**src/rtl/radix3_commutator_pkg.sv**
```systemverilog
// Shared definitions for the radix-3 commutator.
// Holds the lane count, mode encodings and the switch select helper.
package radix3_commutator_pkg;

  localparam int LANES = 3;

  typedef enum logic {
    MODE_TRANSPOSE = 1'b0,
    MODE_BYPASS    = 1'b1
  } mode_e;

  // (s - j) mod 3 for s, j in 0..2
  function automatic logic [1:0] sel3(
    input logic [1:0] s,
    input logic [1:0] j
  );
    logic [2:0] t;
    t = {1'b0, s} + 3'd3 - {1'b0, j};
    if (t >= 3'd3) begin
      t = t - 3'd3;
    end
    return t[1:0];
  endfunction

endpackage

```
**src/rtl/radix3_delay_line.sv**
```systemverilog
// Enable-gated shift register delay line of DEPTH samples.
// Ports: clk, rst_n, en (shift), d (in), q (d delayed DEPTH enables).
module radix3_delay_line #(
  parameter int DATA_W = 32,
  parameter int DEPTH  = 0
) (
  input  logic              clk,
  input  logic              rst_n,
  input  logic              en,
  input  logic [DATA_W-1:0] d,
  output logic [DATA_W-1:0] q
);

  if (DEPTH == 0) begin : g_pass
    logic unused;
    assign unused = ^{clk, rst_n, en};
    assign q = d;
  end else begin : g_shift
    logic [DATA_W-1:0] mem [DEPTH];

    always_ff @(posedge clk or negedge rst_n) begin
      if (!rst_n) begin
        for (int i = 0; i < DEPTH; i++) begin
          mem[i] <= '0;
        end
      end else if (en) begin
        mem[0] <= d;
        for (int i = 1; i < DEPTH; i++) begin
          mem[i] <= mem[i-1];
        end
      end
    end

    assign q = mem[DEPTH-1];
  end

endmodule

```
**src/rtl/radix3_commutator.sv**
```systemverilog
// Radix-3 delay commutator: 3x3 block transpose of L-sample segments.
// Ports: clk, rst_n, in_valid/in_sof/mode, a/b/c in; ao/bo/co, out_valid/out_sof/out_err.
module radix3_commutator
  import radix3_commutator_pkg::*;
#(
  parameter int DATA_W = 32,
  parameter int L      = 9
) (
  input  logic              clk,
  input  logic              rst_n,
  input  logic              in_valid,
  input  logic              in_sof,
  input  logic              mode,
  input  logic [DATA_W-1:0] a,
  input  logic [DATA_W-1:0] b,
  input  logic [DATA_W-1:0] c,
  output logic [DATA_W-1:0] ao,
  output logic [DATA_W-1:0] bo,
  output logic [DATA_W-1:0] co,
  output logic              out_valid,
  output logic              out_sof,
  output logic              out_err
);

  localparam int CW = (L > 1) ? $clog2(L) : 1;
  localparam int FW = $clog2(2 * L + 1);

  logic [CW-1:0] cnt_q;
  logic [CW-1:0] cnt_cur;
  logic [1:0]    s_q;
  logic [1:0]    s_cur;
  logic [FW-1:0] fill;
  logic          primed;
  logic          mode_q;
  logic          mode_cur;
  logic          seen;
  logic          sof_v;
  logic          sof_dly;

  logic [DATA_W-1:0] lane_in [LANES];
  logic [DATA_W-1:0] d1      [LANES];
  logic [DATA_W-1:0] d2      [LANES];

  assign lane_in[0] = a;
  assign lane_in[1] = b;
  assign lane_in[2] = c;

  // a qualified sof restarts the block on this very sample
  assign sof_v    = in_valid & in_sof;
  assign cnt_cur  = sof_v ? '0 : cnt_q;
  assign s_cur    = sof_v ? 2'd0 : s_q;
  assign mode_cur = sof_v ? mode : mode_q;

  for (genvar k = 0; k < LANES; k++) begin : g_s1
    radix3_delay_line #(
      .DATA_W(DATA_W),
      .DEPTH (k * L)
    ) u_dl (
      .clk  (clk),
      .rst_n(rst_n),
      .en   (in_valid),
      .d    (lane_in[k]),
      .q    (d1[k])
    );
  end

  for (genvar j = 0; j < LANES; j++) begin : g_s2
    logic [1:0]        sel;
    logic [DATA_W-1:0] sw;

    assign sel = (mode_cur == MODE_BYPASS) ? 2'(j)
                                           : sel3(s_cur, 2'(j));

    always_comb begin
      sw = d1[0];
      case (sel)
        2'd1:    sw = d1[1];
        2'd2:    sw = d1[2];
        default: sw = d1[0];
      endcase
    end

    radix3_delay_line #(
      .DATA_W(DATA_W),
      .DEPTH ((2 - j) * L)
    ) u_dl (
      .clk  (clk),
      .rst_n(rst_n),
      .en   (in_valid),
      .d    (sw),
      .q    (d2[j])
    );
  end

  radix3_delay_line #(
    .DATA_W(1),
    .DEPTH (2 * L)
  ) u_sof (
    .clk  (clk),
    .rst_n(rst_n),
    .en   (in_valid),
    .d    (in_sof),
    .q    (sof_dly)
  );

  always_ff @(posedge clk or negedge rst_n) begin
    if (!rst_n) begin
      cnt_q   <= '0;
      s_q     <= '0;
      fill    <= '0;
      primed  <= 1'b0;
      mode_q  <= 1'b0;
      seen    <= 1'b0;
      out_err <= 1'b0;
    end else if (in_valid) begin
      if (cnt_cur == CW'(L - 1)) begin
        cnt_q <= '0;
        s_q   <= (s_cur == 2'd2) ? 2'd0 : s_cur + 2'd1;
      end else begin
        cnt_q <= cnt_cur + 1'b1;
        s_q   <= s_cur;
      end
      if (in_sof) begin
        mode_q <= mode;
        seen   <= 1'b1;
        if (seen && (cnt_q != '0 || s_q != 2'd0)) begin
          out_err <= 1'b1;
        end
      end
      // primed once the delay lines hold 2L real samples
      if (!primed) begin
        fill <= fill + 1'b1;
        if (fill == FW'(2 * L - 1)) begin
          primed <= 1'b1;
        end
      end
    end
  end

  always_ff @(posedge clk or negedge rst_n) begin
    if (!rst_n) begin
      out_valid <= 1'b0;
      out_sof   <= 1'b0;
      ao        <= '0;
      bo        <= '0;
      co        <= '0;
    end else begin
      out_valid <= in_valid & primed;
      out_sof   <= in_valid & primed & sof_dly;
      if (in_valid && primed) begin
        ao <= d2[0];
        bo <= d2[1];
        co <= d2[2];
      end
    end
  end

endmodule

```
**config.mk**
```make
export PLATFORM = asap7
export DESIGN_NAME = radix3_commutator
export DESIGN_NICKNAME = d
export VERILOG_FILES = /design/src/rtl/radix3_commutator_pkg.sv /design/src/rtl/radix3_delay_line.sv /design/src/rtl/radix3_commutator.sv
export SDC_FILE = /design/constraint.sdc
export NUM_CORES = 2
export LEC_CHECK = 0
export BUFFER_PORTS_ARGS = -buffer_cell BUFx3_ASAP7_75t_R
export CAP_MARGIN = 0
export CELL_PAD_IN_SITES_DETAIL_PLACEMENT = 0
export CELL_PAD_IN_SITES_GLOBAL_PLACEMENT = 2
export CORE_ASPECT_RATIO = 1.4
export CORE_UTILIZATION = 46
export CORNER = TC
export CTS_BUF_LIST = BUFx8_ASAP7_75t_R BUFx16f_ASAP7_75t_R
export CTS_CLUSTER_SIZE = 25
export DETAILED_ROUTE_END_ITERATION = 10
export GPL_TIMING_DRIVEN = 0
export PLACE_DENSITY = 0.91
export SKIP_LAST_GASP = 1
export SLEW_MARGIN = 20
export SYNTH_ARGS = -nofsm -noshare
export SYNTH_HDL_FRONTEND = slang
export SYNTH_SLANG_ARGS = --single-unit
```
**constraint.sdc**
```tcl
# times in ps, capacitances in fF
create_clock -name clk -period 355 [get_ports clk]
set_input_delay 53.25 -clock clk [delete_from_list [all_inputs] [get_ports clk]]
set_output_delay 53.25 -clock clk [all_outputs]
set_load 1 [all_outputs]
```
After elaboration in Yosys (flattened, before gate mapping)
Cells that the tools add are included.
- add/sub/neg operators: 9
- multiply operators: 0
- divide/modulo/power cells: 0
- $lt $le $gt $ge: 3
- equal/unequal tests: 9
- shift-type cells: 0
- multiplexer cells: 17
- bitwise logic cells: 4
- reductions and logical operators: 8
- operators with widths (kind ; count):
    $pmux W32 S2 ; 3
    $mux W2 ; 9
    $ge A3 B2 Y1 const B ; 3
    $eq A2 B2 Y1 const B ; 4
    $mux W4 ; 2
    $eq A2 B1 Y1 const B ; 3
    $sub A2 B2 Y2 const B ; 3
    $add A5 B1 Y5 const B ; 1
    $eq A5 B5 Y1 const B ; 1
    $add A4 B1 Y4 const B ; 1
    $eq A4 B4 Y1 const B ; 1
    $reduce_and A2 Y1 ; 2
    $reduce_bool A4 Y1 ; 1
    $add A2 B2 Y3 const B ; 1
    $and A1 B1 Y1 ; 3
    $mux W1 ; 3
    $reduce_and A3 Y1 ; 1
    $sub A3 B1 Y3 const B ; 1
    $sub A3 B2 Y3 const B ; 1
    $add A2 B1 Y2 const B ; 1
    $logic_and A1 B1 Y1 ; 2
    $reduce_bool A2 Y1 ; 1
    $logic_or A1 B1 Y1 ; 1
    $not A1 Y1 ; 1
- bits in registers: 1859
- bits in latches: 0
- memory bits (writable): 0
- ROM bits: 0
- output and inout port bits: 99
- memories: 0

Depth between registers and ports, before layout
- word-level depth: 9
- depth in mapped cells: 7
- depth with buffers taken out: 5

By module
Synthesis repeated with hierarchy kept, for this count alone.
- cell total of the unflattened synthesis: 8101
- area total of the unflattened synthesis: 1215.141 µm²
- by module, submodules not included (module ; instances ; cells an instance ; area an instance (µm²) ; sequential area each (µm²)):
    radix3_delay_line (g_s1[2].u_dl ...) ; 2 ; 2433 ; 367.518 ; 218.350
    radix3_delay_line (g_s1[1].u_dl ...) ; 2 ; 1217 ; 184.743 ; 109.175
    radix3_commutator ; 1 ; 661 ; 94.041 ; 42.836
    radix3_delay_line (u_sof) ; 1 ; 76 ; 11.912 ; 6.823
    radix3_delay_line (g_s1[0].u_dl ...) ; 2 ; 32 ; 2.333 ; 0.000

Worst setup path before layout
OpenSTA, ideal clock, no wires.
- path kind: reg-to-reg
- from: register s_q[0]
- to: register co[1]
- setup time: 28.3 ps
- arrival time: 239.3 ps
- required time: 326.7 ps
- setup slack: 87.4 ps
- cell stages (with the launch flop): 7
- clock period less this slack: 267.6 ps
- path through: DFFASRHQNx1 INVx1 AO221x1 BUFx2 BUFx2 AOI221x1 AOI22x1
- word-level cells in the longest chain between the ends: 8
- RTL lines (element ; RTL line ; text):
    start: declaration ; radix3_commutator.sv:30 ; logic [1:0] s_q;
    start signal: assignment ; radix3_commutator.sv:118 ; s_q <= (s_cur == 2'd2) ? 2'd0 : s_cur + 2'd1;
    start signal: assignment ; radix3_commutator.sv:121 ; s_q <= s_cur;
    $mux W2 * ; radix3_commutator.sv:51 ; assign s_cur = sof_v ? 2'd0 : s_q;
    $add A2 B2 Y3 * ; radix3_commutator_pkg.sv:18 ; t = {1'b0, s} + 3'd3 - {1'b0, j};
    $sub A3 B2 Y3 * ; radix3_commutator_pkg.sv:18 ;
    $ge A3 B2 Y1 or $sub A2 B2 Y2 (tied branches) ; radix3_commutator_pkg.sv:19, radix3_commutator_pkg.sv:20 ;
    $mux W2 * ; radix3_commutator_pkg.sv:19 ; if (t >= 3'd3) begin
    $mux W2 * ; radix3_commutator.sv:71 ; assign sel = (mode_cur == MODE_BYPASS) ? 2'(j)
    $eq A2 B2 Y1 or $eq A2 B1 Y1 (tied branches) ; radix3_commutator.sv:76 ; case (sel)
    $pmux W32 S2 * ; radix3_commutator.sv:76 ;
    end signal: assignment ; radix3_commutator.sv:153 ; co <= d2[2];
    end: declaration ; radix3_commutator.sv:19 ; output logic [DATA_W-1:0] co,
Every way passes the cells marked *; elsewhere a longest branch is shown, timed or not.
A chain may end at the register's enable or synchronous reset.

==> impl_metrics.yaml <==
sta:
  rsz0062_at_grt: "false"
  clock.fmax_mhz: 2690
  final.setup.tns_ps: -666
  clock_skew_ps: 20.4
  maxSlewHeadroom_pct: 12.5
  hold_slack_ps: 18.4
  setup_slack_ps: -17.1
  setup_viol: 91
  final_hold_viol_count: 0
  slew_violations: 0
  min_period_ps: 372
  tightestPinTransition_ps: 280
  period_share_pct: 105
global_routing:
  track_usage_pct: 10.7
  grt_overflow_total: 0
  grt_pass1_vias: 63700
  grt_pass1_wl_um: 36700
  grt_max_degree: 128
worst_setup_path:
  crit_chain: "BUFx2, BUFx2, BUFx12, BUFx24, BUFx24, BUFx24, BUFx24, BUFx24"
  cp-end-kind: "asynchronous set/reset pin"
  crit_slowest_cell: "BUFx24"
  critPathTopFamily: "buffers and inverters"
  cpMostUsedCell: "BUFx24"
  slowest_delay_ps: 60
  startpoint_type: "primary input"
  cp.required_ps: 472
  crit_type: "in2async"
  critPathMaxFanout: 119
  worst-path-buf-inv: 8
  cp_data_arrival_time_ps: 489
logic_synthesis:
  synth_cell_type_count: 33
  seq_area_frac_synth_pct: 61.0
  synth_compound_area_share_pct: 21.0
  yosysTopAreaCellShare_pct: 61.0
  synth_simple_gate_area_share_pct: 13.9
  synth_comb_area_leader: "compound AO/OA/AOI/OAI gates"
  netlist_area_um2: 1150
  synth_largest_area_cell: "DFFASRHQNx1"
  avgSynthCellArea_um2: 0.177
  synth_cells: 6513
  synth_fa_ha_area_share_pct: 0
  yosys-top-cells-area: "DFFASRHQNx1 (61%), AOI21x1 (15%), AND2x2 (11%)"
  synth_xor_area_share_pct: 0.0695
  ys_ff_latch: 1859
  yosys_warnings: 1
finish:
  insertedDiodeCount: 0
  drive_above_1_share_pct: 33.3
  layout.nets: 9145
  num-fill-cells: 12300
  area_delta_synth_final_pct: 16.5
detailed_routing:
  remaining_drc_errors: 0
  wirelength_um: 24200
  vias_per_cell: 6.97
  routedWlPerCell_um: 2.51
  m3_wirelength_um: 14300
  ant_nets: 0
  drt_iter0_markers: 1462
  firstDrtPassIters: 4
  vias: 67400
  wirelength_m2_um: 7280
  route.m4.wl_um: 1470
status:
  outcome: "finished, violations left"
  violations: "setup timing"
floorplan:
  core_area_um2: 2500
  ios: 200
  num_rows: 219
  fp.dieArea_um2: 2720
  start_util_pct: 46.2
  die_width_um: 44.3
  fp.dieH_um: 61.3
clock_tree:
  cts.sinks: 1859
  clockRootBuffer: "BUFx16f"
  clockBufferDepth: 3
  tritoncts: "built"
  path_clk_slew_ps: 19
  clk_latency_ps: 111
  cts_made_buffers: 93
  cts.htree.levels: 3
flow_run:
  drv_cap: 0
power_and_ir_drop:
  power_density_nw_per_um2: 10900
  ir_worst_vdd_mv: 8.16
  total_power_w: 0.0147
  power.leakage_nw: 961
hold_path:
  hold_path_class: "in2reg"
placed_design:
  portBuffers: 198
  place_congestion: 0.614
  dp_hpwl_um: 18900
==> synth_stat cells, drive strengths merged <==
cell and n:
DFFASRHQN 1859, AOI21 1482, AND2 1462, BUF 462
OA21 340, INV 274, NAND2 272, AO21 114
NOR2 66, AOI221 43, AOI22 43, OA222 32
AO221 23, OR3 12, AND4 4, OAI21 4
OR4 4, XOR2 4, AND3 3, OR2 2
OR5 2, AND5 1, AO32 1, OA211 1
OAI22 1, TIEHI 1, XNOR2 1
==> stage by stage <==
step / utilization (%) / std cells / setup slack (ps) / instance area (um2)
2_1_floorplan: - / 8371 / 87.4 / 1240
3_3_place_gp: 50.8 / 9117 / -2305 / 1270
3_5_place_dp: 51.1 / 9137 / -126 / 1280
4_1_cts: 53.6 / 9648 / 0.516 / 1340
5_1_grt: 53.8 / 9661 / 3.80 / 1340
6_report: 53.8 / 9661 / -17.1 / 1340
==> per-layer routing <==
metal | track usage (%) | vias to the layer above | share of wire, %
M1 | - | 24500 | -
M2 | 20.6 | 39700 | 30
M3 | 26.1 | 2682 | 59
M4 | 1.59 | 465 | 6.1
M5 | 3.07 | 8 | 4.5
M6 | 0.00453 | 8 | 0
M7 | 0.173 | - | 0.19
==> power breakdown <==
part	total [W]	internal (W)	switching (W)	leakage, nW
Clock	0.00410	0.00196	0.00214	54.9
Sequential	0.00789	0.00709	0.000800	368
Combinational	0.00271	0.00131	0.00140	539
==> logic make-up after synthesis <==
| group | after synthesis |
|---|---|
| xor gates and xnor gates | 5 |
| and+or+nand+nor | 1828 |
| buffers and inverters | 736 |
| other | 1 |
| DFF | 1859 |
| AOI/OAI and AO/OA | 2084 |
==> cell usage in the layout (no fill, tap or decap), types with 8 or more instances in the layout <==
| cell type | count |
|---|---|
| AND2x2 | 1461 |
| AO21x1 | 114 |
| AO221x1 | 23 |
| AOI21x1 | 1482 |
| AOI221x1 | 43 |
| AOI22x1 | 43 |
| BUFx16f | 104 |
| BUFx2 | 789 |
| BUFx24 | 22 |
| BUFx3 | 210 |
| BUFx8 | 12 |
| DFFASRHQNx1 | 1859 |
| INVx1 | 286 |
| INVx2 | 21 |
| INVx3 | 10 |
| INVx4 | 8 |
| NAND2x1 | 271 |
| NOR2x1 | 66 |
| OA21x2 | 340 |
| OA222x2 | 32 |
| OR3x1 | 12 |
| TIEHIx1 | 1859 |
==> worst reg2reg max path: stages (launching register included) <==
cell and delay (ps):
DFFASRHQNx1 87, INVx1 37, AND4x1 76, BUFx2 61
AOI221x1 28, BUFx2 26, AOI22x1 13
==> sequential cells by signal (all words and copies together), names as in the netlist, 2 cells and up <==
| name | count |
|---|---|
| bo | 32 |
| u_sof.g_shift.mem | 17 |
| cnt_q | 4 |
| s_q | 2 |
| g_s1.u_dl.g_shift.mem | 800 |
| g_s1.u_dl.q | 64 |
| co | 32 |
| fill | 5 |
| ao | 32 |
| g_s2.u_dl.g_shift.mem | 800 |
| g_s2.u_dl.q | 64 |
==> path summary, 6_finish.rpt <==
path / start / endpoint / slack [ps] / cells after the start
setup / recovery: rst_n / g_s1[2].u_dl.g_shift.mem[377]$_DFFE_PN0P_ / -17 / 8
hold / removal: a[18] / g_s2[0].u_dl.g_shift.mem[562]$_DFFE_PN0P_ / 18 / 5
setup reg to reg: s_q[1]$_DFFE_PN0P_ / co[18]$_DFFE_PN0P_ / 2 / 6
hold reg to reg: g_s1[2].u_dl.g_shift.mem[567]$_DFFE_PN0P_ / g_s1[2].u_dl.g_shift.mem[535]$_DFFE_PN0P_ / 54 / 2
max in group clk: s_q[1]$_DFFE_PN0P_ / co[18]$_DFFE_PN0P_ / 2 / 6
min in group asynchronous: rst_n / g_s2[0].u_dl.g_shift.mem[61]$_DFFE_PN0P_ / 23 / 4
==> cell type report <==
| class | count | area (um2) | area share, % |
|---|---|---|---|
| clock inverter | 61 | 5.15 | 0.383 |
| clock buffer | 103 | 31.6 | 2.35 |
| tap | 548 | 16.0 | 1.19 |
| timing repair buffer | 578 | 56.2 | 4.18 |
| buffer | 462 | 34.2 | 2.54 |
| multi-input combinational | 3917 | 403 | 30.0 |
| inverter | 274 | 12.0 | 0.892 |
| sequential | 1859 | 705 | 52.4 |
| tie | 1859 | 81.3 | 6.05 |
==> what timing repair did <==
action / in CTS / in global routing
endpoints found under the setup margin: 74 / 298
setup buffers: 1 / 2
hold buffers: 344 / 0
gates cloned: 3 / 8
endpoints found under the hold margin: 378 / 0
Power figures use the tool's default switching activity.
